[config.mk]
export PLATFORM = asap7
export DESIGN_NAME = fetch_stage_flat
export DESIGN_NICKNAME = d
export VERILOG_FILES = /design/src/rtl/fetch_stage_if.sv /design/src/rtl/fetch_stage.sv /design/src/flat_wrapper.sv
export SDC_FILE = /design/constraint.sdc
export NUM_CORES = 1
export LEC_CHECK = 0
export ABC_AREA = 1
export BUFFER_PORTS_ARGS = -buffer_cell BUFx4_ASAP7_75t_R
export CAP_MARGIN = 10
export CELL_PAD_IN_SITES_DETAIL_PLACEMENT = 1
export CELL_PAD_IN_SITES_GLOBAL_PLACEMENT = 1
export CORE_MARGIN = 1.5
export CORE_UTILIZATION = 39
export CORNER = WC
export CTS_CLUSTER_SIZE = 24
export DETAILED_ROUTE_END_ITERATION = 7
export GPL_ROUTABILITY_DRIVEN = 0
export GPL_TIMING_DRIVEN = 0
export HOLD_SLACK_MARGIN = 5.0
export PLACE_DENSITY = 0.85
export SKIP_CTS_REPAIR_TIMING = 1
export SLEW_MARGIN = 0
export SYNTH_ARGS = -nofsm -noshare
export SYNTH_HDL_FRONTEND = slang
export SYNTH_SLANG_ARGS = --single-unit
[constraint.sdc]
# times in ps, capacitances in fF
create_clock -name clk -period 380 [get_ports clk]
set_clock_uncertainty 20 [all_clocks]
set_input_delay 19 -clock clk [delete_from_list [all_inputs] [get_ports clk]]
set_output_delay 19 -clock clk [all_outputs]
set_load 5 [all_outputs]
[src/rtl/fetch_stage_if.sv]
// fetch_stage_if: instruction-memory read channel between the fetch stage and memory.
//   imem_req   fetch -> mem  read request
//   imem_addr  fetch -> mem  word address (equals PC)
//   imem_data  mem -> fetch  instruction, valid when imem_ready=1
//   imem_ready mem -> fetch  read-complete strobe, meaningful only while imem_req=1
interface fetch_stage_if;
  logic        imem_req;
  logic [15:0] imem_addr;
  logic [15:0] imem_data;
  logic        imem_ready;
  modport master (output imem_req, output imem_addr, input imem_data, input imem_ready);
  modport slave (input imem_req, input imem_addr, output imem_data, output imem_ready);
endinterface

[src/rtl/fetch_stage.sv]
// fetch_stage: PC register, instruction-memory request FSM with one-word skid buffer, and IF/ID register.
//   clk          rising-edge clock
//   reset        asynchronous active-low reset
//   stall        hold PC and IF/ID
//   kill         flush IF/ID and redirect PC (beats stall)
//   PcSrc        redirect select: 0 current PC, 1 JumpTarget, 2 BranchTarget, 3 ReturnAddr
//   JumpTarget, BranchTarget, ReturnAddr  redirect addresses
//   imem         instruction-memory channel (master side)
//   IFID_Instr, IFID_PC, IFID_NPC, IFID_Valid  IF/ID register contents
//   opCode       IFID_Instr[15:12]
//   InstrCount   instructions delivered into IF/ID, wraps
module fetch_stage #(
  parameter logic [15:0] RESET_PC  = 16'h0000,
  parameter logic [15:0] NOP_INSTR = 16'h0000
) (
  input  logic                clk,
  input  logic                reset,
  input  logic                stall,
  input  logic                kill,
  input  logic [1:0]          PcSrc,
  input  logic [15:0]         JumpTarget,
  input  logic [15:0]         BranchTarget,
  input  logic [15:0]         ReturnAddr,
  fetch_stage_if.master       imem,
  output logic [15:0]         IFID_Instr,
  output logic [15:0]         IFID_PC,
  output logic [15:0]         IFID_NPC,
  output logic                IFID_Valid,
  output logic [3:0]          opCode,
  output logic [15:0]         InstrCount
);
  typedef enum logic {S_REQ, S_BUF} state_t;
  state_t      state_q, state_d;
  logic [15:0] pc_q, pc_d;
  logic [15:0] instr_q, instr_d;
  logic [15:0] ifid_pc_q, ifid_pc_d;
  logic [15:0] ifid_npc_q, ifid_npc_d;
  logic        valid_q, valid_d;
  logic [15:0] cnt_q, cnt_d;
  logic [15:0] buf_q, buf_d;
  logic [15:0] pc_inc;
  logic [15:0] redirect;
  assign pc_inc = pc_q + 16'd1;
  assign redirect = PcSrc == 2'd0 ? pc_q :
                    PcSrc == 2'd1 ? JumpTarget :
                    PcSrc == 2'd2 ? BranchTarget : ReturnAddr;
  always_comb begin
    state_d    = state_q;
    pc_d       = pc_q;
    instr_d    = instr_q;
    ifid_pc_d  = ifid_pc_q;
    ifid_npc_d = ifid_npc_q;
    valid_d    = valid_q;
    cnt_d      = cnt_q;
    buf_d      = buf_q;
    if (kill) begin
      // Any word returning this cycle belongs to the squashed path and is dropped.
      pc_d    = redirect;
      instr_d = NOP_INSTR;
      valid_d = 1'b0;
      buf_d   = '0;
      state_d = S_REQ;
    end else if (state_q == S_REQ) begin
      if (imem.imem_ready && !stall) begin
        instr_d    = imem.imem_data;
        ifid_pc_d  = pc_q;
        ifid_npc_d = pc_inc;
        valid_d    = 1'b1;
        pc_d       = pc_inc;
        cnt_d      = cnt_q + 16'd1;
      end else if (imem.imem_ready) begin
        // Word arrived while decode is stalled: park it so it is not lost.
        buf_d   = imem.imem_data;
        state_d = S_BUF;
      end else if (!stall) begin
        instr_d = NOP_INSTR;
        valid_d = 1'b0;
      end
    end else if (!stall) begin
      instr_d    = buf_q;
      ifid_pc_d  = pc_q;
      ifid_npc_d = pc_inc;
      valid_d    = 1'b1;
      pc_d       = pc_inc;
      cnt_d      = cnt_q + 16'd1;
      state_d    = S_REQ;
    end
  end
  always_ff @(posedge clk or negedge reset) begin
    if (!reset) begin
      state_q    <= S_REQ;
      pc_q       <= RESET_PC;
      instr_q    <= NOP_INSTR;
      ifid_pc_q  <= '0;
      ifid_npc_q <= '0;
      valid_q    <= 1'b0;
      cnt_q      <= '0;
      buf_q      <= '0;
    end else begin
      state_q    <= state_d;
      pc_q       <= pc_d;
      instr_q    <= instr_d;
      ifid_pc_q  <= ifid_pc_d;
      ifid_npc_q <= ifid_npc_d;
      valid_q    <= valid_d;
      cnt_q      <= cnt_d;
      buf_q      <= buf_d;
    end
  end
  assign imem.imem_req  = state_q == S_REQ;
  assign imem.imem_addr = pc_q;
  assign IFID_Instr     = instr_q;
  assign IFID_PC        = ifid_pc_q;
  assign IFID_NPC       = ifid_npc_q;
  assign IFID_Valid     = valid_q;
  assign opCode         = instr_q[15:12];
  assign InstrCount     = cnt_q;
endmodule

[src/flat_wrapper.sv]
// flat-port wrapper written by rule: the top's interface ports become plain ports
module fetch_stage_flat 
#(
  parameter logic [15:0] RESET_PC  = 16'h0000,
  parameter logic [15:0] NOP_INSTR = 16'h0000
)
  (clk, reset, stall, kill, PcSrc, JumpTarget, BranchTarget, ReturnAddr, IFID_Instr, IFID_PC, IFID_NPC, IFID_Valid, opCode, InstrCount, imem_imem_req, imem_imem_addr, imem_imem_data, imem_imem_ready);
  fetch_stage_if imem_i ();
  input  logic clk;
  input  logic reset;
  input  logic stall;
  input  logic kill;
  input  logic [1:0] PcSrc;
  input  logic [15:0] JumpTarget;
  input  logic [15:0] BranchTarget;
  input  logic [15:0] ReturnAddr;
  output logic [15:0] IFID_Instr;
  output logic [15:0] IFID_PC;
  output logic [15:0] IFID_NPC;
  output logic IFID_Valid;
  output logic [3:0] opCode;
  output logic [15:0] InstrCount;
  output wire logic [$bits(imem_i.imem_req)-1:0] imem_imem_req;
  output wire logic [$bits(imem_i.imem_addr)-1:0] imem_imem_addr;
  input wire logic [$bits(imem_i.imem_data)-1:0] imem_imem_data;
  input wire logic [$bits(imem_i.imem_ready)-1:0] imem_imem_ready;
  assign imem_imem_req = imem_i.imem_req;
  assign imem_imem_addr = imem_i.imem_addr;
  assign imem_i.imem_data = imem_imem_data;
  assign imem_i.imem_ready = imem_imem_ready;
  fetch_stage #(.RESET_PC(RESET_PC), .NOP_INSTR(NOP_INSTR)) u_core (.clk(clk), .reset(reset), .stall(stall), .kill(kill), .PcSrc(PcSrc), .JumpTarget(JumpTarget), .BranchTarget(BranchTarget), .ReturnAddr(ReturnAddr), .imem(imem_i), .IFID_Instr(IFID_Instr), .IFID_PC(IFID_PC), .IFID_NPC(IFID_NPC), .IFID_Valid(IFID_Valid), .opCode(opCode), .InstrCount(InstrCount));
endmodule
[asap7_excerpts/config.mk]
# Excerpt of asap7/config.mk
# A value set with ?= is a default, which the design's own settings replace.
export DONT_USE_CELLS          = *x1p*_ASAP7* *xp*_ASAP7*
export DONT_USE_CELLS          += SDF* ICG*
export MIN_ROUTING_LAYER       ?= M2
export MIN_CLK_ROUTING_LAYER   ?= M4
export MAX_ROUTING_LAYER       ?= M7
[asap7_excerpts/tech.lef]
# Excerpt of asap7/lef/asap7_tech_1x_201209.lef
LAYER M1
  TYPE ROUTING ;
  DIRECTION VERTICAL ;
  PITCH 0.036 ;
  WIDTH 0.018 ;
END M1
LAYER M2
  TYPE ROUTING ;
  DIRECTION HORIZONTAL ;
  WIDTH 0.018 ;
  PITCH 0.045 0.036 ;
END M2
LAYER M3
  TYPE ROUTING ;
  DIRECTION VERTICAL ;
  PITCH 0.036 ;
  WIDTH 0.018 ;
END M3
LAYER M4
  TYPE ROUTING ;
  DIRECTION HORIZONTAL ;
  PITCH 0.048 ;
  WIDTH 0.024 ;
END M4
LAYER M5
  TYPE ROUTING ;
  DIRECTION VERTICAL ;
  PITCH 0.048 ;
  WIDTH 0.024 ;
END M5
LAYER M6
  TYPE ROUTING ;
  DIRECTION HORIZONTAL ;
  PITCH 0.064 ;
  WIDTH 0.032 ;
END M6
LAYER M7
  TYPE ROUTING ;
  DIRECTION VERTICAL ;
  PITCH 0.064 ;
  WIDTH 0.032 ;
  TYPE ROUTING ;
  DIRECTION VERTICAL ;
END M7
# Excerpt of asap7/lef/asap7sc7p5t_28_R_1x_220121a.lef
SITE asap7sc7p5t
  CLASS CORE ;
  SIZE 0.054 BY 0.270 ;
END asap7sc7p5t
[asap7_excerpts/setRC.tcl]
# Excerpt of asap7/setRC.tcl
# Resistance in kohm and capacitance in fF, per um of wire. Final timing uses extracted values instead.
set_layer_rc -layer M2 -resistance 4.62311E-02 -capacitance 1.84542E-01
set_layer_rc -layer M3 -resistance 3.63251E-02 -capacitance 1.53955E-01
set_layer_rc -layer M4 -resistance 2.03083E-02 -capacitance 1.89434E-01
set_layer_rc -layer M5 -resistance 1.93005E-02 -capacitance 1.71593E-01
set_layer_rc -layer M6 -resistance 1.18619E-02 -capacitance 1.76146E-01
set_layer_rc -layer M7 -resistance 1.25311E-02 -capacitance 1.47030E-01
set_wire_rc -signal -resistance 3.23151E-02 -capacitance 1.73323E-01
set_wire_rc -clock -resistance 5.13971E-02 -capacitance 1.44549E-01
[asap7_excerpts/cells.lib]
/* Parts of the Liberty data used for synthesis and timing (excerpt, values as in the source). It
   holds, for a selection of cell families, the type with the most total area after synthesis (run
   1). Some cells of the worst setup path after layout (run 1) are included. Some of that path's
   arcs have their delay table, with only the index points near the path's slews and loads. Where
   several tables fit an arc's edges, the slowest sets its delay; tables that set no delay on this
   path are left out. Further tables are examples, with their first few index points only. All files
   have the units and conditions of the first. Other cells, attributes and tables are omitted. */
/* asap7/lib/NLDM/asap7sc7p5t_AO_RVT_SS_nldm_211120.lib.gz */
library (asap7sc7p5t_AO_RVT_SS_nldm_211120) {
  delay_model : table_lookup;
  capacitive_load_unit (1,ff);
  leakage_power_unit : "1pW";
  time_unit : "1ps";
  voltage_unit : "1V";
  input_threshold_pct_fall : 50;
  input_threshold_pct_rise : 50;
  nom_temperature : 100;
  nom_voltage : 0.63;
  output_threshold_pct_fall : 50;
  output_threshold_pct_rise : 50;
  slew_lower_threshold_pct_fall : 10;
  slew_lower_threshold_pct_rise : 10;
  slew_upper_threshold_pct_fall : 90;
  slew_upper_threshold_pct_rise : 90;
  operating_conditions (PVT_0P63V_100C) {
    process : 1;
    temperature : 100;
    voltage : 0.63;
  }
  cell (AO21x1_ASAP7_75t_R) {
    area : 0.08748;
    leakage_power () {
      value : 1595.57;
    }
    pin (Y) {
      direction : output;
      function : "(A1 * A2) + (B)";
      max_capacitance : 46.08;
    }
    pin (A1) {
      direction : input;
      capacitance : 0.514506;
    }
    pin (A2) {
      direction : input;
      capacitance : 0.528252;
    }
    pin (B) {
      direction : input;
      capacitance : 0.529141;
    }
  }
}
/* asap7/lib/NLDM/asap7sc7p5t_INVBUF_RVT_SS_nldm_220122.lib.gz */
library (asap7sc7p5t_INVBUF_RVT_SS_nldm_211120) {
  lu_table_template (delay_template_7x7_x1) {
    variable_1 : input_net_transition;
    variable_2 : total_output_net_capacitance;
  }
  cell (BUFx6f_ASAP7_75t_R) {
    area : 0.1458;
    pin (Y) {
      direction : output;
      function : "A";
      max_capacitance : 184.32;
      timing () {
        related_pin : "A";
        timing_sense : positive_unate;
        timing_type : combinational;
        cell_rise (delay_template_7x7_x1) {
          index_1 ("20, 40, 80");
          index_2 ("2.88, 5.76, 11.52");
          values ( \
            "26.0903, 29.8465, 36.5101", \
            "32.6793, 36.4116, 43.1712", \
            "41.9632, 45.89, 52.7456" \
          );
        }
      }
    }
    pin (A) {
      direction : input;
      capacitance : 1.11924;
    }
  }
  cell (INVx4_ASAP7_75t_R) {
    area : 0.08748;
    pin (Y) {
      direction : output;
      function : "!A";
      max_capacitance : 184.32;
      timing () {
        related_pin : "A";
        timing_sense : negative_unate;
        timing_type : combinational;
        cell_fall (delay_template_7x7_x1) {
          index_1 ("40, 80, 160");
          index_2 ("2.88, 5.76, 11.52");
          values ( \
            "17.1784, 22.9865, 31.6428", \
            "23.169, 31.2518, 43.417", \
            "31.1597, 42.3885, 59.3723" \
          );
        }
      }
    }
    pin (A) {
      direction : input;
      capacitance : 2.17094;
    }
  }
}
/* asap7/lib/NLDM/asap7sc7p5t_OA_RVT_SS_nldm_211120.lib.gz */
library (asap7sc7p5t_OA_RVT_SS_nldm_211120) {
  lu_table_template (delay_template_7x7_x1) {
    variable_1 : input_net_transition;
    variable_2 : total_output_net_capacitance;
  }
  cell (OA21x2_ASAP7_75t_R) {
    area : 0.10206;
    pin (Y) {
      direction : output;
      function : "(A1 * B) + (A2 * B)";
      max_capacitance : 92.16;
      timing () {
        related_pin : "B";
        timing_sense : positive_unate;
        timing_type : combinational;
        when : "(A1 * !A2)";
        cell_rise (delay_template_7x7_x1) {
          index_1 ("10, 20, 40, 80");
          index_2 ("1.44, 2.88, 5.76");
          values ( \
            "32.7354, 38.5181, 48.6489", \
            "35.238, 41.0318, 51.1656", \
            "40.1875, 45.9779, 56.11", \
            "48.4416, 54.4008, 64.7197" \
          );
        }
      }
    }
    pin (A1) {
      direction : input;
      capacitance : 0.513005;
    }
    pin (A2) {
      direction : input;
      capacitance : 0.542924;
    }
    pin (B) {
      direction : input;
      capacitance : 0.531608;
    }
  }
}
/* asap7/lib/NLDM/asap7sc7p5t_SEQ_RVT_SS_nldm_220123.lib */
library (asap7sc7p5t_SEQ_RVT_SS_nldm_220123) {
  power_lut_template (passive_power_template_7x1) {
    variable_1 : input_transition_time;
  }
  cell (DFFASRHQNx1_ASAP7_75t_R) {
    area : 0.37908;
    leakage_power () {
      value : 4004.39;
    }
    pin (QN) {
      direction : output;
      function : "IQN";
      max_capacitance : 46.08;
    }
    pin (CLK) {
      direction : input;
      capacitance : 0.433982;
      internal_power () {
        when : "(!D * !RESETN * !SETN * !QN)";
        rise_power (passive_power_template_7x1) {
          index_1 ("5, 10, 20");
          values ( \
            "0.212268, 0.210696, 0.208206" \
          );
        }
      }
    }
    pin (D) {
      direction : input;
      capacitance : 0.527811;
    }
    pin (RESETN) {
      direction : input;
      capacitance : 0.704025;
    }
    pin (SETN) {
      direction : input;
      capacitance : 1.02641;
    }
    ff (IQN,IQNN) {
      clear : "!SETN";
      clocked_on : "CLK";
      next_state : "!D";
      preset : "!RESETN";
    }
  }
}
/* asap7/lib/NLDM/asap7sc7p5t_SIMPLE_RVT_SS_nldm_211120.lib.gz */
library (asap7sc7p5t_SIMPLE_RVT_SS_nldm_211120) {
  lu_table_template (delay_template_7x7_x1) {
    variable_1 : input_net_transition;
    variable_2 : total_output_net_capacitance;
  }
  cell (NAND2x2_ASAP7_75t_R) {
    area : 0.1458;
    pin (Y) {
      direction : output;
      function : "(!A) + (!B)";
      max_capacitance : 92.16;
      timing () {
        related_pin : "B";
        timing_sense : negative_unate;
        timing_type : combinational;
        cell_rise (delay_template_7x7_x1) {
          index_1 ("10, 20, 40, 80");
          index_2 ("2.88, 5.76");
          values ( \
            "19.1879, 28.5666", \
            "22.496, 32.0957", \
            "29.5775, 39.4848", \
            "39.5017, 52.8463" \
          );
        }
      }
    }
    pin (A) {
      direction : input;
      capacitance : 1.79122;
    }
    pin (B) {
      direction : input;
      capacitance : 1.91095;
    }
  }
  cell (NOR2x1_ASAP7_75t_R) {
    area : 0.08748;
    leakage_power () {
      value : 1352.53;
    }
    pin (Y) {
      direction : output;
      function : "(!A * !B)";
      max_capacitance : 46.08;
    }
    pin (A) {
      direction : input;
      capacitance : 0.940205;
    }
    pin (B) {
      direction : input;
      capacitance : 0.955654;
    }
  }
  cell (NOR2x2_ASAP7_75t_R) {
    area : 0.1458;
    pin (Y) {
      direction : output;
      function : "(!A * !B)";
      max_capacitance : 92.16;
      timing () {
        related_pin : "B";
        timing_sense : negative_unate;
        timing_type : combinational;
        cell_rise (delay_template_7x7_x1) {
          index_1 ("20, 40");
          index_2 ("5.76, 11.52");
          values ( \
            "30.8185, 49.2726", \
            "37.1449, 55.6709" \
          );
        }
      }
    }
    pin (A) {
      direction : input;
      capacitance : 1.81013;
    }
    pin (B) {
      direction : input;
      capacitance : 1.92722;
    }
  }
}
After elaboration in Yosys (flattened, before gate mapping)
Cells that the tools add are included.

storage, ports and cells
  input port bits = 71
  flip-flop bits (word level) = 98

cells by class
  reduce and logical (&&, ||, !) cells = 10
  bitwise gates (word level) = 2
  mux-type cells = 34
  $add $sub $neg = 2
  eq/ne operators = 9

operator list
  operator                                               number
  2-to-1 mux 16 bit                                      23
  adder 16 x 1 -> 16 bit, second input constant          2
  AND reduction 3 bit                                    4
  2-to-1 mux 1 bit                                       11
  inequality test 2 bit, second input constant           4
  inequality test 4 x 1 -> 1 bit, second input constant  1
  inequality test 4 x 2 -> 1 bit, second input constant  1
  nonzero test 2 bit                                     2
  inequality test 3 bit, second input constant           1
  nonzero test 3 bit                                     1
  equality test 2 x 1 -> 1 bit, second input constant    1
  equality test 2 bit, second input constant             1
  logical NOT 2 bit                                      1
  NOT 1 bit                                              2
  logical AND 1 bit                                      1
  logical NOT 1 bit                                      1

Depth between registers and ports, before layout
Gate-level depths: netlist (run 1).

  word-level depth = 5
  mapped depth = 9

Worst setup path after synthesis (run 1)
No wires, ideal clock.

  path kind = reg2reg
  start = register u_core.state_q
  end = register u_core.pc_q[7] (netlist: u_core.imem.imem_addr[7])
  path slack = -45.8 ps
  arrival = 372.0 ps
  buffers on the path = 1
  required time = 326.1 ps
  cell stages (with the launch flop) = 9
  library setup time = 33.9 ps
  cell sequence = DFFASRHQNx1 INVx3 NOR2x2 NOR2x2 INVx3 NAND2x2 BUFx6f OA21x2 AO21x2

between the ends
  longest elaborated chain between the ends = 2
  elaborated cells between the ends (all ways) = 5

RTL lines
  what                                                                RTL line            source
  start: declaration                                                  fetch_stage.sv:33   state_t state_q, state_d;
  start signal: assignment                                            fetch_stage.sv:100  state_q <= state_d;
  inequality test 3 bit (no line) (tied with other cells)             --
  AND reduction 3 bit (no line) or 2-to-1 mux 16 bit (tied branches)  --
  end signal: assignment                                              fetch_stage.sv:101  pc_q <= pc_d;
  end: declaration                                                    fetch_stage.sv:34   logic [15:0] pc_q, pc_d;

Several ways; a longest one is shown, not always the timed one.
A chain may end at the register's enable or synchronous reset.

Worst setup path after layout (run 1)
Same ends and word-level chain as after synthesis.

Use of the excerpt's cells after synthesis (run 1)
cells by type
  library cell      number  area (µm²)
  DFFASRHQNx1       98      37.150
  AO21x1            77      6.736
  NOR2x1            77      6.736
  OA21x2            17      1.735
  BUFx6f            7       1.021
  NOR2x2            7       1.021
  NAND2x2           3       0.437
  INVx4             1       0.087
  other types (23)  359     31.405
  all cells         646     86.328

Worst setup path after layout (run 1), arc by arc
With extracted wires. A load is pins plus wire; the timer also models wire resistance, so a delay can differ from the table's value at that load.

start of the path
  path kind = reg2reg
  launch clock arrival = 96.7 ps

arcs
  library cell  timing arc  edge in and out  input wire delay (ps)  input slew (ps)  fanout  output load (fF)  cell delay (ps)  output arrival (ps)
  DFFASRHQNx1   CLK->QN     rise->fall       0.0                    44.8             4       3.70              123.4            220.1
  INVx3         A->Y        fall->rise       0.3                    69.5             5       4.70              33.8             254.2
  NOR2x2        B->Y        rise->fall       0.3                    42.8             2       2.70              25.8             280.3
  NOR2x2        B->Y        fall->rise       0.4                    25.1             4       5.80              32.1             312.8
  INVx4         A->Y        rise->fall       1.0                    50.5             4       5.37              23.7             337.5
  NAND2x2       B->Y        fall->rise       1.4                    27.2             4       4.64              30.9             369.7
  BUFx6f        A->Y        rise->rise       0.2                    45.7             5       5.37              37.0             406.9
  OA21x2        B->Y        rise->rise       0.4                    20.3             1       0.68              32.2             439.6
  AO21x2        A2->Y       rise->rise       0.1                    13.7             1       0.77              29.4             469.1

end of the path
  arrival = 469.1 ps
  required time = 430.1 ps
  path slack = -39.0 ps

==> out/results.txt, run 1 <==
Fraction of layout cells with a size suffix above 1 = 46.7%
Synth Warn # = 1
Required @ worst endpoint = 430 ps
RSZ-0062 raised after global routing = yes
Final Max Tran Viols = 0
Gr ovfl total = 0
Placed insts = 1,008
Multi-input combinational cell area = 41.6 um2
PD cells = 6890 nW/um2
R2R Setup Slk = -39 ps
Worst R2R End = u_core.imem.imem_addr[7]$_DFFE_PN0P_
CTS tree = done
Comb pwr share = 51.3%
Critical path peak fanout = 5
Leakage = 1.48 uW
CTS H-tree depth = 3
Crit path depth = 8
Final ANT Viol Nets = 0
Worst Setup End Kind = flip-flop
Largest net degree at the start of global routing = 37
Measured slew at the worst slew-check pin = 138 ps
Final nets = 1,142
Register bit count reported by yosys = 98
Cell mode on critical path = NOR2x2
Starting Density = 39.9%
# port buffers = 154
Syn avg cell area = 0.134 um2
Clock Tree Buf Depth = 2
Sw Share = 41.3%
Initial DRC count = 119
Synth area leader = DFFASRHQNx1
Fillers = 1,635
CP top delay family = flip-flops
Unique masters post-synth = 31
Final HPWL DP = 1740 um
# clock sinks = 98
Total power = 883 uW
Die footprint = 320 um2
Drt via density = 6.15
CTS Buf Count = 9
Root buffer cell = BUFx4
Register Area = 37.1 um2
DRC viols = 0
Worst Setup EP = u_core.imem.imem_addr[7]$_DFFE_PN0P_
Max-cap violations = 0
Crit. Startpoint = u_core.state_q$_DFF_PN0_
Die height = 17.9 um
Max stage delay cell, worst path = DFFASRHQNx1
WP buf/inv = 3
Sw power = 365 uW
Vias post-DR = 7,278
Hold WC Path Type = in -> async
Failing checks = setup timing
Total GRT Usage = 7.99%
Worst path max stage delay = 123 ps
Cells after Synth = 646
Post-layout min period = 419 ps
Setup CP Type = reg -> reg
Setup ws final = -39.0 ps
Final WL = 2580 um
Skew-Pair Late Insertion Delay = 98 ps
Core area = 217 um2
Syn Std Cell Area = 86.3 um2
Setup violators final = 62
Cells on worst reg2reg path = 8
First-pass GRT wire length = 3300 um
Std-Cell Rows = 54
Clock share of power = 15.7%
Diode count = 0
Vias in the first global route = 6,176
Critical Path Start Type = flip-flop
Int Pwr = 517 uW
Die X = 17.9 um
Worst vdd ir = 2810 uV
Finished Layout Cells = 1,184
Reg clk slew, reported paths = 46 ps
Layout Area Growth over Synthesis = 48.4%
Most common cell after layout, fill and taps aside = BUFx2
CP Cell Sequence = INVx3 -> NOR2x2 -> NOR2x2 -> INVx4 -> NAND2x2 -> BUFx6f -> OA21x2 -> AO21x2
Dominant cells by area after synthesis = DFFASRHQNx1 43%, AO21x1 7.8%, NOR2x1 7.8%, NAND2x1 6.1%, INVx1 5.0%
Crit Reg-Reg Startpoint = u_core.state_q$_DFF_PN0_
CP arrival = 469 ps
IO Count = 157
Seq/Total Area, Yosys = 43.0%
Routed WL per cell = 2.18 um
Reg power frac = 32.9%
Final period util = 110%
Most frequent cells in the layout = 169 x BUFx2, 158 x BUFx4, 98 x DFFASRHQNx1, 98 x TIEHIx1, 94 x INVx1
Status = finished, violations left
Synth top area share = 43.0%
Max_slew headroom = 56.8%
Fin. Hold Viols = 0
1st-pass router iterations = 3
Fmax achieved = 2390 MHz
layout make-up:
class | count | area share (%)
Clock inverter | 5 | 0.341
Tie cell | 98 | 3.35
Inverter | 110 | 4.00
Multi-Input combinational cell | 389 | 32.4
Timing Repair Buffer | 319 | 23.6
Tap cell | 108 | 2.46
Sequential cell | 98 | 29.0
Buffer | 46 | 3.83
Clock buffer | 11 | 1.01
state kept, by name, indices dropped and copies added (netlist names):
| signal | cells |
|---|---|
| u_core.state_q | 1 |
| u_core.IFID_Instr | 16 |
| u_core.IFID_NPC | 16 |
| u_core.IFID_Valid | 1 |
| u_core.IFID_PC | 16 |
| u_core.buf_q | 16 |
| u_core.imem.imem_addr | 16 |
| u_core.InstrCount | 16 |
per-layer routing:
layer	GRT usage, %	wire, um	vias up
M3	16.4	1380	400
M5	2.04	65	0
M6	0	0	0
M1	-	-	2785
M4	3.68	242	84
M7	0	0	-
M2	16.8	891	4009
power groups by stage:
| stage | logic [uW] | registers (uW) | clock network (uW) |
|---|---|---|---|
| after floorplan | 270 | 292 | 0 |
| after detailed placement | 396 | 297 | 0 |
| final | 454 | 291 | 139 |
| after CTS | 397 | 291 | 140 |
| after global routing | 472 | 294 | 149 |
| after global placement | 389 | 296 | 0 |
synthesized netlist by cell type:
cell	instances
OR3x1	6
AND2x2	20
NAND2x2	3
BUFx3	6
AND3x1	6
TIEHIx1	1
INVx3	3
NOR2x2	7
INVx2	7
NAND3x1	9
AOI22x1	2
AO21x1	77
AO22x2	10
BUFx2	32
AO22x1	6
AO21x2	1
OR2x2	3
INVx4	1
AO32x1	16
NOR2x1	77
DFFASRHQNx1	98
OA21x2	17
XOR2x2	20
BUFx4f	3
AND4x1	1
BUFx6f	7
OAI21x1	20
AOI21x1	27
NAND2x1	60
OAI22x1	1
INVx1	99
cells by family (layout without fill, tap and decap cells):
logic type / Yosys count / in the layout / share of synthesized area (%)
and+or+nand+nor: 192 / 192 / 20.9
AOI/OAI and AO/OA: 177 / 177 / 21.6
buffers and inverters: 158 / 491 / 10.7
DFF: 98 / 98 / 43.0
xor gates and xnor gates: 20 / 20 / 3.72
other: 1 / 98 / 0.0507
stage by stage:
stage	TNS [ps]	area [um2]	hold slack (ps)	util, %	setup slack (ps)
after floorplan	-1490	90.7	-29.2	-	-45.8
after global placement	-1498	110	46.9	50.6	-43.7
after detailed placement	-1591	111	-2.36	51.1	-45.5
after CTS	-2005	112	-116	51.9	-54.0
after global routing	-1703	128	7.98	59.2	-46.3
final	-1185	128	12.4	59.2	-39.0
worst min-delay path, cell delays in order:
cell and delay [ps]:
BUFx2 19, BUFx2 23, BUFx2 24, BUFx4f 21, BUFx2 22, BUFx2 53
worst min-delay path by stage:
stage	startpoint	endpoint	slack, ps	cells after the start
after global placement	imem_imem_data[11]	u_core.buf_q[11]$_DFFE_PN0P_	47	2
after floorplan	reset	u_core.IFID_Instr[0]$_DFFE_PN0P_	-29	0
after global routing	imem_imem_data[2]	u_core.buf_q[2]$_DFFE_PN0P_	8	5
after CTS	reset	u_core.IFID_Instr[5]$_DFFE_PN0P_	-116	1
final	reset	u_core.IFID_Instr[6]$_DFFE_PN0P_	12	6
after detailed placement	reset	u_core.buf_q[3]$_DFFE_PN0P_	-2	1
Note: power is estimated with default switching activity, not from simulation.
==> run 2: changes to the inputs <==
CORE_MARGIN = 2.5   (was 1.5)
==> out/results.txt, run 2 (synthesis results as in run 1) <==
Status = finished, violations left (unchanged)
Failing checks = setup timing (unchanged)
Reg clk slew, reported paths = 50 ps (was 46 ps)
Total GRT Usage = 7.10% (was 7.99%)
Worst Setup End Kind = flip-flop (unchanged)
DRC viols = 0 (unchanged)
Final HPWL DP = 1920 um (was 1740 um)
M4 wire length = 296 um (was 242 um)
Vias in the first global route = 6,249 (was 6,176)
Skew-Pair Late Insertion Delay = 100 ps (was 98 ps)
# clock sinks = 98 (unchanged)
Post-layout min period = 406 ps (was 419 ps)
Root buffer cell = BUFx4 (unchanged)
Hold Crit Endpoint = u_core.imem.imem_addr[0]$_DFFE_PN0P_
Critical path peak fanout = 5 (unchanged)
Non-Filler Cell Area, Final = 125 um2 (was 128 um2)
Final ANT Viol Nets = 0 (unchanged)
Max_slew headroom = 48.1% (was 56.8%)
Hold WC Path Type = in -> reg (was in -> async)
CTS H-tree depth = 3 (unchanged)
Die height = 19.9 um (was 17.9 um)
Final WL = 2770 um (was 2580 um)
Std-Cell Rows = 54 (unchanged)
Max-cap violations = 0 (unchanged)
Final Max Tran Viols = 0 (unchanged)
Die X = 19.9 um (was 17.9 um)
Final period util = 107% (was 110%)
Most frequent cells in the layout = 174 x BUFx2, 161 x BUFx4, 98 x DFFASRHQNx1, 98 x TIEHIx1, 93 x INVx1 (was 169 x BUFx2, 158 x BUFx4, 98 x DFFASRHQNx1, 98 x TIEHIx1, 94 x INVx1)
Max stage delay cell, worst path = DFFASRHQNx1 (unchanged)
Fmax achieved = 2460 MHz (was 2390 MHz)
Leakage = 1.36 uW (was 1.48 uW)
Vias post-DR = 7,260 (was 7,278)
Layout Area Growth over Synthesis = 45.0% (was 48.4%)
PD cells = 7000 nW/um2 (was 6890 nW/um2)
Required @ worst endpoint = 430 ps (about the same)
RSZ-0062 raised after global routing = yes (unchanged)
WP buf/inv = 3 (unchanged)
CTS Buf Count = 9 (unchanged)
Measured slew at the worst slew-check pin = 166 ps (was 138 ps)
Gr ovfl total = 0 (unchanged)
Placed standard-cell area = 110 um2 (was 111 um2)
Cell mode on critical path = NOR2x2 (unchanged)
Setup CP Type = reg -> reg (unchanged)
CP Cell Sequence = INVx3 -> NOR2x2 -> NOR2x2 -> INVx4 -> NAND2x2 -> BUFx6f -> OA21x2 -> AO21x2 (unchanged)
Final nets = 1,138 (was 1,142)
First-pass GRT wire length = 3500 um (was 3300 um)
IO Count = 157 (unchanged)
Crit Reg-Reg Startpoint = u_core.state_q$_DFF_PN0_ (unchanged)
Post-layout util = 58.0% (was 59.2%)
# port buffers = 154 (unchanged)
Setup ws final = -25.9 ps (was -39.0 ps)
Initial DRC count = 152 (was 119)
Fin. Hold Viols = 0 (unchanged)
Worst path max stage delay = 119 ps (was 123 ps)
CP arrival = 456 ps (was 469 ps)
Drt via density = 6.15 (about the same)
Worst R2R End = u_core.imem.imem_addr[7]$_DFFE_PN0P_ (unchanged)
Critical Path Start Type = flip-flop (unchanged)
Hold slack = 9.33 ps (was 12.4 ps)
Largest net degree at the start of global routing = 46 (was 37)
Most common cell after layout, fill and taps aside = BUFx2 (unchanged)
Worst slack after detailed placement = -50.8 ps (was -45.5 ps)
Die footprint = 395 um2 (was 320 um2)
Hold path cells = 4
Core area = 216 um2 (was 217 um2)
Worst vdd ir = 2560 uV (was 2810 uV)
CTS tree = done (unchanged)
CP top delay family = flip-flops (unchanged)
R2R Setup Slk = -26 ps (was -39 ps)
Diode count = 0 (unchanged)
Clock Tree Buf Depth = 2 (unchanged)
Setup violators final = 55 (was 62)
M2 WL = 895 um (was 891 um)
HP Start = kill
Routed WL per cell = 2.34 um (was 2.18 um)
1st-pass router iterations = 4 (was 3)
Fraction of layout cells with a size suffix above 1 = 45.7% (was 46.7%)
M3 routed WL = 1480 um (was 1380 um)
Starting Density = 40.0% (was 39.9%)
Cells on worst reg2reg path = 8 (unchanged)
run 2: per-layer routing:
layer | global-route usage [%] | vias up | part of all wire, %
M6 | 0 | 0 | 0
M7 | 0 | - | 0
M2 | 13.8 | 3996 | 32
M5 | 2.10 | 0 | 3.4
M3 | 14.7 | 405 | 53
M4 | 4.05 | 82 | 11
M1 | - | 2777 | -
run 2: stage by stage:
step	cells	TNS, ps	power (uW)
floorplan	743	-1490	562
global placement	1005	-1519	689
detailed placement	1007	-1678	696
CTS	1023	-2100	830
global route	1180	-1474	909
finish	1180	-739	876
run 2: area by class of cell:
cell class	count	area [um2]
buffer	46	4.23
clock buffer	10	1.12
clock inverter	6	0.787
fill	1642	90.6
inverter	110	5.15
multi-input combinational	389	40.9
sequential	98	37.1
tap	108	3.15
tie	98	4.29
timing repair buffer	315	28.4
run 2: tightest hold or removal path, stage by stage:
cell	delay (ps)
BUFx4	40
INVx1	43
AO21x1	43
OAI21x1	13
run 2: how the worst max path moves through the flow:
| stage | from | end | slack, ps | depth (start not counted) |
|---|---|---|---|---|
| after floorplan | u_core.state_q$_DFF_PN0_ | u_core.imem.imem_addr[7]$_DFFE_PN0P_ | -46 | 8 |
| after global routing | u_core.state_q$_DFF_PN0_ | u_core.imem.imem_addr[7]$_DFFE_PN0P_ | -38 | 8 |
| after CTS | u_core.imem.imem_addr[1]$_DFFE_PN0P_ | u_core.IFID_NPC[10]$_DFFE_PN0P_ | -59 | 7 |
| after global placement | u_core.state_q$_DFF_PN0_ | u_core.imem.imem_addr[8]$_DFFE_PN0P_ | -47 | 8 |
| final | u_core.state_q$_DFF_PN0_ | u_core.imem.imem_addr[7]$_DFFE_PN0P_ | -26 | 8 |
| after detailed placement | u_core.state_q$_DFF_PN0_ | u_core.imem.imem_addr[4]$_DFFE_PN0P_ | -51 | 8 |
run 2: power breakdown:
| group | total (uW) | internal [uW] | switching, uW |
|---|---|---|---|
| sequential | 289 | 250 | 38.1 |
| combinational | 450 | 207 | 242 |
| clock | 137 | 50.0 | 87.2 |
| total | 876 | 507 | 367 |
==> run 3: changes to the inputs <==
clock period = 370 ps   (was 380 ps; I/O delays follow)
==> out/results.txt, run 3 (synthesis results as in run 1) <==
Leakage = 1.43 uW (was 1.36 uW)
First-pass GRT wire length = 3460 um (was 3500 um)
Failing checks = setup timing (unchanged)
Vias post-DR = 7,269 (was 7,260)
Post-layout min period = 409 ps (was 406 ps)
Hold path cells = 5 (was 4)
Critical path peak fanout = 9 (was 5)
Fillers = 1,642 (unchanged)
Final period util = 111% (was 107%)
Worst R2R End = u_core.InstrCount[1]$_DFFE_PN0P_ (was u_core.imem.imem_addr[7]$_DFFE_PN0P_)
Vias in the first global route = 6,214 (was 6,249)
Gr ovfl total = 0 (unchanged)
Root buffer cell = BUFx4 (unchanged)
Crit Reg-Reg Startpoint = u_core.state_q$_DFF_PN0_ (unchanged)
Most common cell after layout, fill and taps aside = BUFx2 (unchanged)
Die X = 19.9 um (unchanged)
Max-cap violations = 0 (unchanged)
Largest net degree at the start of global routing = 39 (was 46)
HP Start = BranchTarget[7] (was kill)
Register Area = 37.1 um2 (unchanged)
Fmax achieved = 2440 MHz (was 2460 MHz)
Measured slew at the worst slew-check pin = 134 ps (was 166 ps)
Fin. Hold Viols = 0 (unchanged)
Skew-Pair Late Insertion Delay = 98 ps (was 100 ps)
DRC viols = 0 (unchanged)
Starting Density = 40.0% (unchanged)
IO Count = 157 (unchanged)
Total GRT Usage = 6.99% (was 7.10%)
Multi-input combinational cell area = 40.9 um2 (unchanged)
Worst vdd ir = 2500 uV (was 2560 uV)
R2R Setup Slk = -39 ps (was -26 ps)
Critical Path Start Type = flip-flop (unchanged)
Hold Crit Endpoint = u_core.imem.imem_addr[7]$_DFFE_PN0P_ (was u_core.imem.imem_addr[0]$_DFFE_PN0P_)
Hold WC Path Type = in -> reg (unchanged)
Final Max Tran Viols = 0 (unchanged)
Final WL = 2710 um (was 2770 um)
Diode count = 0 (unchanged)
Clock Tree Buf Depth = 2 (unchanged)
Fraction of layout cells with a size suffix above 1 = 46.6% (was 45.7%)
PD cells = 7140 nW/um2 (was 7000 nW/um2)
Die height = 19.9 um (unchanged)
Max_slew headroom = 58.0% (was 48.1%)
CTS tree = done (unchanged)
Std-Cell Rows = 54 (unchanged)
Final HPWL DP = 1900 um (was 1920 um)
Post-layout util = 58.7% (was 58.0%)
Initial DRC count = 139 (was 152)
1st-pass router iterations = 3 (was 4)
Status = finished, violations left (unchanged)
Total power = 905 uW (was 876 uW)
CP arrival = 461 ps (was 456 ps)
Core area = 216 um2 (unchanged)
Reg clk slew, reported paths = 42 ps (was 50 ps)
Setup CP Type = reg -> reg (unchanged)
Die footprint = 395 um2 (unchanged)
Worst slack after detailed placement = -57.3 ps (was -50.8 ps)
Layout Area Growth over Synthesis = 46.7% (was 45.0%)
Setup violators final = 76 (was 55)
Final nets = 1,145 (was 1,138)
# port buffers = 154 (unchanged)
Most frequent cells in the layout = 179 x BUFx2, 160 x BUFx4, 98 x DFFASRHQNx1, 98 x TIEHIx1, 88 x INVx1 (was 174 x BUFx2, 161 x BUFx4, 98 x DFFASRHQNx1, 98 x TIEHIx1, 93 x INVx1)
RSZ-0062 raised after global routing = yes (unchanged)
# clock sinks = 98 (unchanged)
Required @ worst endpoint = 421 ps (was 430 ps)
CTS Buf Count = 9 (unchanged)
Final ANT Viol Nets = 0 (unchanged)
CTS H-tree depth = 3 (unchanged)
Drt via density = 6.12 (was 6.15)
Cells on worst reg2reg path = 8 (unchanged)
Routed WL per cell = 2.28 um (was 2.34 um)
Setup ws final = -39.5 ps (was -25.9 ps)
Worst Setup End Kind = flip-flop (unchanged)
Hold slack = 12.1 ps (was 9.33 ps)
[run 3: cell count changes in the layout (fill, tap and decap cells not counted), moves of 2 or more]
cell / delta
BUFx4f: -2
INVx2: +5
BUFx2: +5
BUFx8: +2
BUFx3: -5
BUFx12f: +6
INVx6: -2
INVx1: -5
BUFx6f: +5
[run 3: worst max-delay path by stage]
stage / start / endpoint / slack [ps] / cells past startpoint
after floorplan: u_core.state_q$_DFF_PN0_ / u_core.imem.imem_addr[7]$_DFFE_PN0P_ / -56 / 8
after global placement: u_core.state_q$_DFF_PN0_ / u_core.imem.imem_addr[7]$_DFFE_PN0P_ / -53 / 8
after detailed placement: u_core.imem.imem_addr[1]$_DFFE_PN0P_ / u_core.imem.imem_addr[10]$_DFFE_PN0P_ / -57 / 7
after CTS: u_core.imem.imem_addr[1]$_DFFE_PN0P_ / u_core.imem.imem_addr[10]$_DFFE_PN0P_ / -63 / 7
after global routing: u_core.state_q$_DFF_PN0_ / u_core.InstrCount[6]$_DFFE_PN0P_ / -54 / 8
final: u_core.state_q$_DFF_PN0_ / u_core.InstrCount[1]$_DFFE_PN0P_ / -39 / 8
[run 3: area by class of cell]
cell class,count,area share (%)
plain buffers,47,4.09
flip-flops and latches,98,29.3
clock inverters,4,0.242
tie cells,98,3.38
repair buffers,321,23.0
well taps,108,2.49
inverters,110,4.12
clock buffers,12,1.06
multi-input cells,389,32.3
[run 3: critical path: stages, from the launching register on]
cell         delay [ps]
DFFASRHQNx1         122
INVx3                29
NOR2x2               24
NOR2x2               29
BUFx3                37
BUFx12f              32
BUFx6f               28
NAND2x1              12
XOR2x2               48
[run 3: per-stage QoR]
step | instance area [um2] | TNS, ps | instances
after detailed placement | 110 | -2150 | 1007
after CTS | 112 | -2503 | 1023
after floorplan | 90.8 | -2131 | 743
after global placement | 110 | -2008 | 1005
final | 127 | -1448 | 1187
after global routing | 127 | -2641 | 1187
[run 3: where the power goes]
| part | switching (uW) | leakage, uW | internal, uW |
|---|---|---|---|
| Combinational | 251 | 1.18 | 218 |
| Sequential | 38.8 | 0.222 | 257 |
| Clock | 83.5 | 0.0270 | 54.5 |
[run 3: metal layers]
| layer | track usage, % | up-vias | wire (um) |
|---|---|---|---|
| M7 | 0 | - | 0 |
| M6 | 0 | 0 | 0 |
| M5 | 2.02 | 0 | 93 |
| M4 | 4.47 | 71 | 331 |
| M3 | 13.7 | 417 | 1400 |
| M2 | 14.1 | 3990 | 889 |
| M1 | - | 2791 | - |
